<file path="src/rtl/fpmul_arbiter.sv">
// Two-requester round-robin front end for a shared floating-point multiplier.
// Define FPARB_TIMEOUT_EN to abort a WAIT that outlasts TIMEOUT_CYCLES with err=1.
module fpmul_arbiter #(
  parameter int TIMEOUT_CYCLES = 64
) (
  input  logic        clk,
  input  logic        rst,
  input  logic [1:0]  req,
  input  logic [63:0] opa_in,
  input  logic [63:0] opb_in,
  output logic [1:0]  done,
  output logic [31:0] res,
  output logic [5:0]  flags,
  output logic        err,
  output logic        busy,
  output logic        fpm_start,
  output logic [31:0] fpm_a,
  output logic [31:0] fpm_b,
  input  logic        fpm_done,
  input  logic [31:0] fpm_p,
  input  logic [5:0]  fpm_flags
);

  typedef enum logic [1:0] {IDLE, ISSUE, WAIT, RESP} state_e;

  state_e      state_q, state_d;
  logic        owner_q, owner_d;
  logic        lastGrant_q, lastGrant_d;
  logic [31:0] fpmA_q, fpmA_d;
  logic [31:0] fpmB_q, fpmB_d;
  logic [31:0] res_q, res_d;
  logic [5:0]  flags_q, flags_d;
  logic        nextOwner;

`ifdef FPARB_TIMEOUT_EN
  localparam int CW = $clog2(TIMEOUT_CYCLES + 1);
  logic [CW-1:0] waitCnt_q, waitCnt_d;
  logic          err_q, err_d;
  logic          timeoutHit;

  assign timeoutHit = (waitCnt_q == CW'(TIMEOUT_CYCLES - 1));
  assign err        = err_q;
`else
  assign err = 1'b0;
`endif

  // When both ask, the requester that was not granted last time wins.
  always_comb begin
    if (req[0] && req[1]) nextOwner = ~lastGrant_q;
    else                  nextOwner = req[1];
  end

  always_comb begin
    state_d     = state_q;
    owner_d     = owner_q;
    lastGrant_d = lastGrant_q;
    fpmA_d      = fpmA_q;
    fpmB_d      = fpmB_q;
    res_d       = res_q;
    flags_d     = flags_q;
`ifdef FPARB_TIMEOUT_EN
    waitCnt_d   = waitCnt_q;
    err_d       = err_q;
`endif
    case (state_q)
      IDLE: begin
        if (|req) begin
          owner_d = nextOwner;
          fpmA_d  = nextOwner ? opa_in[63:32] : opa_in[31:0];
          fpmB_d  = nextOwner ? opb_in[63:32] : opb_in[31:0];
          state_d = ISSUE;
        end
      end
      ISSUE: begin
`ifdef FPARB_TIMEOUT_EN
        waitCnt_d = '0;
`endif
        state_d = WAIT;
      end
      WAIT: begin
        if (fpm_done) begin
          res_d   = fpm_p;
          flags_d = fpm_flags;
`ifdef FPARB_TIMEOUT_EN
          err_d   = 1'b0;
`endif
          state_d = RESP;
        end
`ifdef FPARB_TIMEOUT_EN
        else if (timeoutHit) begin
          res_d   = '0;
          flags_d = '0;
          err_d   = 1'b1;
          state_d = RESP;
        end else begin
          waitCnt_d = waitCnt_q + CW'(1);
        end
`endif
      end
      RESP: begin
        lastGrant_d = owner_q;
        state_d     = IDLE;
      end
      default: state_d = IDLE;
    endcase
  end

  // Pointer resets to 1 so requester 0 wins the first contested grant.
  always_ff @(posedge clk or posedge rst) begin
    if (rst) begin
      state_q     <= IDLE;
      owner_q     <= 1'b0;
      lastGrant_q <= 1'b1;
      fpmA_q      <= '0;
      fpmB_q      <= '0;
      res_q       <= '0;
      flags_q     <= '0;
`ifdef FPARB_TIMEOUT_EN
      waitCnt_q   <= '0;
      err_q       <= 1'b0;
`endif
    end else begin
      state_q     <= state_d;
      owner_q     <= owner_d;
      lastGrant_q <= lastGrant_d;
      fpmA_q      <= fpmA_d;
      fpmB_q      <= fpmB_d;
      res_q       <= res_d;
      flags_q     <= flags_d;
`ifdef FPARB_TIMEOUT_EN
      waitCnt_q   <= waitCnt_d;
      err_q       <= err_d;
`endif
    end
  end

  assign fpm_start = (state_q == ISSUE);
  assign busy      = (state_q != IDLE);
  assign done      = (state_q == RESP) ? (owner_q ? 2'b10 : 2'b01) : 2'b00;
  assign fpm_a     = fpmA_q;
  assign fpm_b     = fpmB_q;
  assign res       = res_q;
  assign flags     = flags_q;

endmodule
</file>
<file path="config.mk">
export PLATFORM = asap7
export DESIGN_NAME = fpmul_arbiter
export DESIGN_NICKNAME = d
export VERILOG_FILES = /design/src/rtl/fpmul_arbiter.sv
export SDC_FILE = /design/constraint.sdc
export NUM_CORES = 1
export LEC_CHECK = 0
export ABC_AREA = 1
export ABC_CLOCK_PERIOD_IN_PS = 300
export BUFFER_PORTS_ARGS = -buffer_cell BUFx2_ASAP7_75t_R
export CORE_MARGIN = 1
export CORE_UTILIZATION = 45
export CORNER = BC
export CTS_CLUSTER_SIZE = 16
export DETAILED_ROUTE_END_ITERATION = 8
export HOLD_SLACK_MARGIN = 3.0
export PLACE_DENSITY_LB_ADDON = 0.05
export SLEW_MARGIN = 25
export SYNTH_ARGS = -nofsm -noshare
export SYNTH_HDL_FRONTEND = slang
export SYNTH_SLANG_ARGS = --single-unit
</file>
<file path="constraint.sdc">
# times in ps, capacitances in fF
create_clock -name clk -period 300 [get_ports clk]
set_clock_uncertainty 10 [all_clocks]
set_input_delay 30 -clock clk [delete_from_list [all_inputs] [get_ports clk]]
set_output_delay 30 -clock clk [all_outputs]
set_load 5 [all_outputs]
</file>
Yosys cells after proc, flatten, opt, wreduce, memory -nomap -nowiden
Cells that the tools add are included.
Widths: inputs -> output; s select.
{"block": "classes", "eq_ne": 5, "mux": 8, "n_bitwise": 1, "reduce_logical": 7}
{"operator": "$mux 32", "count": 2}
{"operator": "$mux 2", "count": 4}
{"operator": "$pmux 2 s4", "count": 1}
{"operator": "$reduce_and 2->1", "count": 3}
{"operator": "$eq 2x2->1 const B", "count": 2}
{"operator": "$ne 2x2->1 const B", "count": 2}
{"operator": "$eq 2x1->1 const B", "count": 1}
{"operator": "$logic_not 2->1", "count": 1}
{"operator": "$reduce_bool 2->1", "count": 1}
{"operator": "$reduce_or 2->1", "count": 1}
{"operator": "$logic_and 1x1->1", "count": 1}
{"operator": "$mux 1", "count": 1}
{"operator": "$not 1->1", "count": 1}
{"block": "word_totals", "reg_bits": 106, "in_bits": 171, "out_inout_bits": 107, "wordCells": 28}

Longest topological paths before layout
Gate-level depths: netlist of run 1.
{"block": "logic_depth", "ltp_word": 3, "ltp_mapped": 7, "mapped_depth_nobuf": 5}

Least setup slack after synthesis of run 1
OpenSTA, ideal clock, no wires.
{"block": "synth_timing", "path_kind": "flip-flop to flip-flop", "startpoint": "reg state_q[0]", "endpoint": "reg fpmA_q[29], in the netlist fpm_a[29]", "setup_ps": 15.1, "arrival_time_ps": 157.1, "required_time_ps": 274.9, "slack_ps": 117.8, "path_stages_with_launch": 8, "path_buffers": 2, "period_less_slack_ps": 182.2, "cell_sequence": "DFFASRHQNx1 -> NAND2x2 -> NOR2x2 -> INVx2 -> BUFx12f -> BUFx6f -> NAND2x1 -> OAI21x1"}
{"block": "synth_between", "elab_chain_len": 2}
{"item": "from (decl)", "line_no": "26", "rtl": "state_e state_q, state_d;"}
{"item": "from (signal assigned)", "line_no": "123", "rtl": "state_q <= state_d;"}
{"item": "$logic_not 2->1", "line_no": "65", "rtl": "case (state_q)"}
{"item": "$reduce_and 2->1 (no source line)"}
{"item": "to (signal assigned)", "line_no": "126", "rtl": "fpmA_q <= fpmA_d;"}
{"item": "to (decl)", "line_no": "29", "rtl": "logic [31:0] fpmA_q, fpmA_d;"}
No other way between the ends.
A chain may end at the register's enable or synchronous reset.

Worst setup path in the final report of run 1
{"block": "layout_timing", "startpoint": "reg state_q[0]", "endpoint": "reg fpmB_q[0], in the netlist fpm_b[0]"}
{"block": "layout_between", "elab_chain_len": 2}
{"item": "$logic_not 2->1", "line_no": "65"}
{"item": "$reduce_and 2->1 (no source line)"}
{"item": "to (signal assigned)", "line_no": "127", "rtl": "fpmB_q <= fpmB_d;"}
{"item": "to (decl)", "line_no": "30", "rtl": "logic [31:0] fpmB_q, fpmB_d;"}
No other way between the ends.

==> impl_metrics.toml, run 1 <==
[status]
status = "completed"

[timing]
slew_headroom_pct = 53.7
rsz0062_at_grt = "false"
layout_setup_ws_ps = 23.0
tightestPinTransition_ps = 148
finalCriticalPeriod_ps = 277
setup_viol = 0
drv_slew = 0
hold_viol = 0
max_clock_freq_mhz = 3610
tns_ps = 0
fin_hold_ws_ps = 5.06
fin_crit_sh_pct = 92.3

[min_path]
hold_end = "res[15]"
min_path_cells = 5
min_from = "fpm_p[15]"
hp-class = "input pin to register"

[clock_tree]
clk_latency_ps = 48
clock_path_buffers = 2
cts_resized = 0
cts_tree = "done"
htree_levels = 3
clockRootBuffer = "BUFx4"
cts.sinks = 106
path_clk_slew_ps = 21
cts_buffers = 9

[layout]
seqCellArea_um2 = 40.2
n_antenna_cell = 0
multi_input_area_um2 = 36.8
syn_to_final_growth_pct = 61.3
layout.nets = 1486
layout-drive-gt1-share_pct = 51.4
fillCellCount = 917

[routing]
wl_m2_um = 730
vias = 8045
drc = 0
first_pass_iters = 4
antenna_left = 0
wl_m4_um = 278
viasPerCell = 5.67
wl_per_cell_um = 1.67
wl_m3_um = 1200
routed_wl_um = 2370
first_iter_violations = 83

[critical_path]
reg2reg_slack_ps = 23
crit_arrival_ps = 302
worstSetupEndpointType = "register"
reg2regPathDepth = 7
cp.required_ps = 325
cp-start-kind = "register"
r2r_start = "state_q[0]"
path_class = "register to register"
cp_max_fo = 42
r2r_end = "fpm_b[0]"

[logic_synthesis]
synth.most_common_cell = "OAI21x1"
synth_top_area_cell = "DFFASRHQNx1"
syn_area_per_cell_um2 = 0.143
ys.flop_type = "DFFASRHQNx1"
synth_common_cells = "129 x OAI21x1, 108 x INVx1, 107 x NOR2x1"
synthArstFlopShare_pct = 100
syn_area_um2 = 85.7
synth_area_leaders = "DFFASRHQNx1 47%, OAI21x1 18%, NOR2x1 11%"
synth-seq-cells = 106
synth_cell_types = 21
synthCells = 601
synth-seq-area-share_pct = 46.9
yosys.area.top_type_share_pct = 46.9
yosys_warnings = 1

[floorplanning]
initial_utilization_pct = 46.1
die_x_um = 15.8
rows = 50
die_area_um2 = 250
ios = 278
coreArea_um2 = 186
die_height_um = 15.8

[power]
p_total_uw = 3650
p_leak_uw = 0.0665
p_per_area_nw_per_um2 = 26400
ir_drop_v = 0.00811

[place]
place_congestion = 0.563
dp_hpwl_um = 1620
portBuffers = 276
dp_slack_ps = 83.0

[grt]
grt-busiest-layer = "M3"
grt_max_degree = 65
m3_usage_pct = 23.2
grt_pass1_wl_um = 3540
m4_usage_pct = 3.96
gr-usage-all-layers_pct = 11.0
m2_usage_pct = 22.0
grt_pass1_vias = 7694
gr-total-overflow = 0

[flow_run]
cap_violations = 0
## critical path: stages (launching register included)
cell and delay, ps:
DFFASRHQNx1 64, NAND2x2 17, NOR2x2 13, BUFx6f 23
BUFx16f 27, OAI21x1 21, OAI21x1 11, BUFx2 14
## through the flow
step,area [µm²],instances,utilization (%)
floorplan,90.3,706,-
global placement,111,1058,59.8
detailed placement,111,1058,59.8
CTS,128,1288,69.1
global route,138,1418,74.3
finish,138,1418,74.3
## timing repair
| item | CTS | global route |
|---|---|---|
| hold buffers | 216 | 129 |
| setup buffers | 0 | 0 |
| hold endpoints to repair | 133 | 97 |
## sequential cells by signal, indices dropped and copies added, names as in the netlist
signal / count
flags: 6
fpm_a: 32
fpm_b: 32
lastGrant_q: 1
owner_q: 1
res: 32
state_q: 2
## per-layer routing
| layer | part of all wire (%) | vias to the layer above |
|---|---|---|
| M1 | - | 3147 |
| M2 | 31 | 4166 |
| M3 | 51 | 578 |
| M4 | 12 | 154 |
| M5 | 6.6 | 0 |
| M6 | 0 | 0 |
| M7 | 0 | - |
## layout make-up
class,instances,area share (%)
tie,107,3.39
timing repair buffer,635,34.2
tap,100,2.11
clock inverter,2,0.106
sequential,106,29.1
multi-input combinational,347,26.6
inverter,109,3.48
clock buffer,12,1.01
## logic make-up (layout without fill, tap and decap cells)
kind of cell           Yosys count  after routing  share of synthesized area, %
AOI/OAI and AO/OA              170            170                          23.1
and+or+nand+nor                177            177                          19.7
other                            2            107                         0.102
buffers and inverters          146            758                          10.2
DFF                            106            106                          46.9
## power breakdown
group          switching, µW  internal, µW
sequential               135           934
combinational           1390           906
clock                    166           117
total                   1690          1960
## placed cells by master (no fill, tap or decap)
| master | Yosys | layout |
|---|---|---|
| BUFx8 | 0 | 1 |
| TIELOx1 | 1 | 1 |
| DFFASRHQNx1 | 106 | 106 |
| BUFx4 | 0 | 9 |
| AND2x2 | 1 | 1 |
| BUFx6f | 3 | 9 |
| INVx1 | 108 | 107 |
| INVx2 | 1 | 1 |
| AO21x2 | 1 | 1 |
| NOR2x2 | 1 | 1 |
| AO21x1 | 1 | 1 |
| BUFx3 | 6 | 4 |
| AOI21x1 | 39 | 39 |
| NAND2x1 | 45 | 45 |
| INVx3 | 0 | 3 |
| BUFx2 | 19 | 622 |
| NOR2x1 | 107 | 107 |
| OAI21x1 | 129 | 129 |
| NAND2x2 | 21 | 21 |
| NAND3x2 | 0 | 1 |
| BUFx16f | 0 | 1 |
| BUFx12 | 0 | 1 |
| TIEHIx1 | 1 | 106 |
| OR2x2 | 1 | 1 |
## worst max-delay path by stage
stage | from | end | cells after the start
global placement | state_q[0] | fpm_b[28] | 6
finish | state_q[0] | fpm_b[0] | 7
global route | state_q[0] | fpm_b[2] | 7
detailed placement | state_q[0] | fpm_b[19] | 6
CTS | state_q[0] | fpm_b[7] | 7
floorplan | state_q[0] | fpm_a[29] | 7
No activity file was read; power rests on OpenSTA's default activity.
==> run 2: changes to the inputs <==
--- a/config.mk
+++ b/config.mk
@@ -10,5 +10,5 @@
 export BUFFER_PORTS_ARGS = -buffer_cell BUFx2_ASAP7_75t_R
 export CORE_MARGIN = 1
-export CORE_UTILIZATION = 45
+export CORE_UTILIZATION = 30
 export CORNER = BC
 export CTS_CLUSTER_SIZE = 16
--- a/constraint.sdc
+++ b/constraint.sdc
@@ -4,3 +4,3 @@
 set_input_delay 30 -clock clk [delete_from_list [all_inputs] [get_ports clk]]
 set_output_delay 30 -clock clk [all_outputs]
-set_load 5 [all_outputs]
+set_load 1 [all_outputs]
==> run 2 against run 1 <==
  * Critical path depth unchanged
  * Clock power up 15%
  * First-iteration DRC count up 16%
  * Largest power group unchanged
  * Core utilization down 22 points
  * Register-to-register slack better by 50 ps
  * Sequential power about the same
  * Sequential share of layout area down 1.7 points
  * Die area up 43%
  * Fmax up 22%
  * Final cell count up 8.9%
  * Critical path type unchanged
  * Highest routed layer unchanged
  * Design area up 6.1%
  * Worst setup slack better by 50 ps
==> impl_metrics.toml, run 2 (synthesized netlist as in run 1, its figures left out) <==
[critical_path]
cp_max_fo = 40
crit_arrival_ps = 255
worstSetupEndpointType = "register"
cp.required_ps = 328
path_class = "register to register"
reg2reg_slack_ps = 73
cp-start-kind = "register"

[clock_tree]
cts_tree = "done"
clock_path_buffers = 2
cts_resized = 0
cts_hold_buf = 224
htree_levels = 3
cts.sinks = 106
path_clk_slew_ps = 26
clockRootBuffer = "BUFx4"
cts_buffers = 9
postCtsSetupBuffers = 0
clk_latency_ps = 50

[timing]
rsz0062_at_grt = "false"
tightestPinTransition_ps = 121
max_clock_freq_mhz = 4410
finalCriticalPeriod_ps = 227
hold_viol = 0
setup_viol = 0
tns_ps = 0
fin_crit_sh_pct = 75.5
drv_slew = 0
slew_headroom_pct = 62.3

[grt]
grt_max_degree = 45
gr-usage-all-layers_pct = 8.02
gr-total-overflow = 0
grt_pass1_vias = 7471
grt_pass1_wl_um = 3670

[layout]
n_antenna_cell = 0
final_common_cell = "BUFx2"
final_cell_mix = "717 x BUFx2, 129 x OAI21x1, 107 x INVx1, 107 x NOR2x1"
fin_util_pct = 52.0
syn_to_final_growth_pct = 71.1
layout.nets = 1586
layout-drive-gt1-share_pct = 54.9

[routing]
viasPerCell = 5.36
first_iter_violations = 96
wl_m2_um = 935
first_pass_iters = 4
routed_wl_um = 2450
vias = 8274
wl_m4_um = 208
antenna_left = 0
drc = 0
wl_m3_um = 1160
wl_per_cell_um = 1.58

[floorplanning]
coreArea_um2 = 282
die_area_um2 = 357
rows = 62
die_height_um = 18.9
initial_utilization_pct = 30.4
ios = 278
die_x_um = 18.9

[power]
ir_drop_v = 0.00515
p_total_uw = 3330
p_per_area_nw_per_um2 = 22700
p_leak_uw = 0.0716

[place]
place_congestion = 0.526
dp_hpwl_um = 1700
portBuffers = 276

[status]
status = "completed"

[min_path]
hp-class = "input pin to register"

[flow_run]
cap_violations = 0
## run 2: cell count changes in the layout (fill, tap and decap cells not counted)
cell	previous run	this run
BUFx16f	1	0
BUFx2	622	717
BUFx3	4	8
BUFx6f	9	10
CKINVDCx6p67	0	1
INVx3	3	2
INVx5	0	3
## run 2: per-layer routing
metal | up-vias | share of wire (%) | global-route usage [%]
M7 | - | 0 | 0
M6 | 0 | 0 | 0
M5 | 0 | 5.9 | 3.69
M4 | 151 | 8.5 | 3.29
M3 | 416 | 47 | 15.0
M2 | 4358 | 38 | 17.7
M1 | 3349 | - | -
## run 2: layout make-up
class,count,area (µm²)
clock buffer,11,1.33
clock inverter,5,0.729
fill,1639,136
inverter,109,4.81
multi-input combinational,347,36.8
sequential,106,40.2
tap,124,3.62
tie,107,4.68
timing repair buffer,735,54.4
## run 2: worst paths after layout
path | startpoint | endpoint | depth (start not counted)
max in group asynchronous | rst | fpm_b[19] | 5
worst min-delay path | opa_in[25] | fpm_a[25] | 5
worst max-delay path | state_q[0] | fpm_b[6] | 7
min in group asynchronous | rst | fpm_a[17] | 4
worst max register to register | state_q[0] | fpm_b[6] | 7
worst min register to register | flags[1] | flags[1] | 1
## run 2: metrics by stage
| stage | area (µm²) | hold slack (ps) | setup slack (ps) | cells |
|---|---|---|---|---|
| 6_report | 147 | 4.67 | 73.5 | 1544 |
| 4_1_cts | 131 | -22.5 | 80.8 | 1327 |
| 2_1_floorplan | 90.3 | 21.5 | 119 | 706 |
| 5_1_grt | 147 | 2.96 | 64.9 | 1544 |
| 3_5_place_dp | 112 | 29.4 | 96.2 | 1087 |
| 3_3_place_gp | 112 | 29.2 | 96.8 | 1087 |
## run 2: worst max-delay path, cell delays in order, from the launching register on
cell	delay (ps)
DFFASRHQNx1	64
NAND2x2	22
NOR2x2	16
INVx3	9
BUFx6f	29
NAND2x1	16
OAI21x1	8
BUFx2	14
## run 2: power breakdown
part           total (µW)  switching (µW)  internal [µW]
logic                1940            1000            934
clock network         325             201            125
registers            1070             133            933
total                3330            1340           1990
==> run 3: changes to the inputs <==
Settings changed: ABC_AREA 1 to 0, ABC_CLOCK_PERIOD_IN_PS 300 to 220.
Clock period 300 ps to 220 ps, I/O delays scaled along.
==> run 3 against run 2 <==
  * The flow now finishes with violations (hold timing)
  * Combinational power rose by 37%
  * Total power rose by 40%
  * First-iteration DRC count grew 19%
  * Synthesized area down 6.1%
  * Design area is 2.0% lower
  * Largest cell class unchanged
  * Highest routed layer unchanged
==> impl_metrics.toml, run 3 <==
[clock_tree]
htree_levels = 3
cts_tree = "done"
path_clk_slew_ps = 23
cts_buffers = 9
clock_path_buffers = 2
cts.sinks = 106
clockRootBuffer = "BUFx4"
clk_latency_ps = 50

[logic_synthesis]
synth_common_cells = "110 x INVx1, 106 x DFFASRHQNx1, 103 x NAND2x1"
synth-seq-cells = 106
synthArstFlopShare_pct = 100
synthCells = 539
synth-seq-area-share_pct = 49.9
syn_area_per_cell_um2 = 0.149
synth_cell_types = 22
synth_top_area_cell = "DFFASRHQNx1"
syn_area_um2 = 80.5
ys.flop_type = "DFFASRHQNx1"
yosys.area.top_type_share_pct = 49.9
yosys_warnings = 1
synth_area_leaders = "DFFASRHQNx1 50%, AOI22x1 12%, NAND2x1 11%"
synth.most_common_cell = "INVx1"

[critical_path]
crit_arrival_ps = 242
path_cells = "NAND2x2, AO21x2, BUFx10, AOI21x1, BUFx2, AOI22x1, BUFx2"
crit_path_top_delay_cell = "DFFASRHQNx1"
path_class = "register to register"
reg2regPathDepth = 7
cp.required_ps = 248
startpoint = "state_q[0]"
cp-start-kind = "register"
path_delay_family = "flip-flops"
critPathCapture = "fpm_a[11]"
r2r_start = "state_q[0]"
slowest_delay_ps = 60
reg2reg_slack_ps = 6
r2r_end = "fpm_a[11]"
crit_buf_inv = 3
worstSetupEndpointType = "register"
cp_max_fo = 28
crit_cells = 7
cpMostUsedCell = "BUFx2"

[timing]
max_clock_freq_mhz = 4670
drv_slew = 0
setup_viol = 0
rsz0062_at_grt = "false"
slew_headroom_pct = 71.6
fin_crit_sh_pct = 97.3
finalCriticalPeriod_ps = 214
tightestPinTransition_ps = 91.0
tns_ps = 0
fin_hold_ws_ps = -23.7
hold_viol = 21

[layout]
fin_util_pct = 54.4
layout.nets = 1550
syn_to_final_growth_pct = 78.5
final_cell_mix = "738 x BUFx2, 109 x INVx1, 106 x DFFASRHQNx1, 106 x TIEHIx1, 103 x NAND2x1"
n_antenna_cell = 0
fillCellCount = 1465
final_common_cell = "BUFx2"
layout-drive-gt1-share_pct = 59.7

[routing]
antenna_left = 0
vias = 8332
routed_wl_um = 2460
viasPerCell = 5.54
first_iter_violations = 114
wl_per_cell_um = 1.64
first_pass_iters = 4
drc = 0

[power]
switchingPower_uw = 1740
p_per_area_nw_per_um2 = 32500
seqPwrFrac_pct = 34.3
pwr-share-clk_pct = 8.8
switching_share_pct = 37.4
p_int_uw = 2930
ir_drop_v = 0.0117
p_leak_uw = 0.0727
combPwrFrac_pct = 56.9

[grt]
grt_pass1_wl_um = 3530
grt_max_degree = 49
grt_pass1_vias = 7332
gr-total-overflow = 0
gr-usage-all-layers_pct = 8.07

[floorplanning]
ios = 278
die_area_um2 = 338
initial_utilization_pct = 30.5
coreArea_um2 = 264
die_x_um = 18.4
rows = 60
die_height_um = 18.4

[place]
dp_hpwl_um = 1700
place_congestion = 0.542
portBuffers = 276

[min_path]
hp-class = "input pin to register"

[status]
status = "finished, violations left"
violations = "hold timing"

[flow_run]
cap_violations = 0
[run 3: cell types whose count changed after synthesis, sizes merged, moves of 2 or more]
cell and delta:
AOI21 +25, BUF +3, NOR2 -107, OR3 +2, OA21 +40, NAND2 +38
AOI22 +64, OAI21 -128
[run 3: how the worst min path moves through the flow]
stage                           from        end  slack [ps]  depth (start not counted)
after floorplan           opa_in[45]  fpm_a[13]          17                          2
after global placement           rst   fpm_b[1]          26                          2
after detailed placement         rst   fpm_b[1]          27                          2
after CTS                 opb_in[15]  fpm_b[15]         -29                          3
after global routing      opa_in[26]  fpm_a[26]         -26                          3
final                     opa_in[26]  fpm_a[26]         -24                          3
[run 3: worst reg2reg max path: stages, from the launching register on]
cell	delay (ps)
DFFASRHQNx1	60
NAND2x2	14
AO21x2	22
BUFx10	24
AOI21x1	29
BUFx2	17
AOI22x1	9
BUFx2	16
[run 3: layer usage]
metal  global-route usage [%]  wire (µm)  up-vias
M1                          -          -     3281
M2                       16.9        884     4411
M3                       15.0       1170      472
M4                       3.69        217      168
M5                       4.48        185        0
M6                          0          0        0
M7                          0          0        -
[run 3: layout make-up]
class / instances / area, µm² / area share, %
Timing Repair Buffer: 764 / 57.4 / 39.9
Clock inverter: 6 / 0.991 / 0.690
Tap cell: 120 / 3.50 / 2.44
Clock buffer: 10 / 1.09 / 0.761
Multi-Input combinational cell: 281 / 31.0 / 21.6
Tie cell: 107 / 4.68 / 3.26
Sequential cell: 106 / 40.2 / 28.0
Inverter: 110 / 4.83 / 3.36
[run 3: power by group through the flow]
stage                     clock (µW)  combinational [µW]  sequential [µW]
after detailed placement           0                2000             1630
final                            410                2660             1600
after global routing             438                2790             1630
after floorplan                    0                1450             1590
after CTS                        422                2350             1600
after global placement             0                1980             1630
[run 3: cell families (layout without fill, tap and decap cells)]
kind of cell,Yosys count,in the layout,share of synthesized area [%]
compound gates,171,171,26.3
flops,106,106,49.9
buf+inv,150,890,11.5
xor+xnor,1,1,0.199
simple gates,109,109,11.9
other cells,2,107,0.109
[run 3: what timing repair did]
item                                    CTS  global route
endpoints found under the setup margin    0            18
setup buffers                             0             2
hold buffers                            211           251
endpoints found under the hold margin   117            69
gates resized for setup                   0             1
[run 3: through the flow]
stage                     setup WS (ps)  total power (µW)  cells  cell area, µm²
after global placement             25.4              3600   1023             107
final                              5.98              4670   1504             144
after detailed placement           23.0              3620   1023             107
after floorplan                    32.2              3040    644            85.1
after global routing              0.112              4860   1504             144
after CTS                          6.91              4380   1250             125
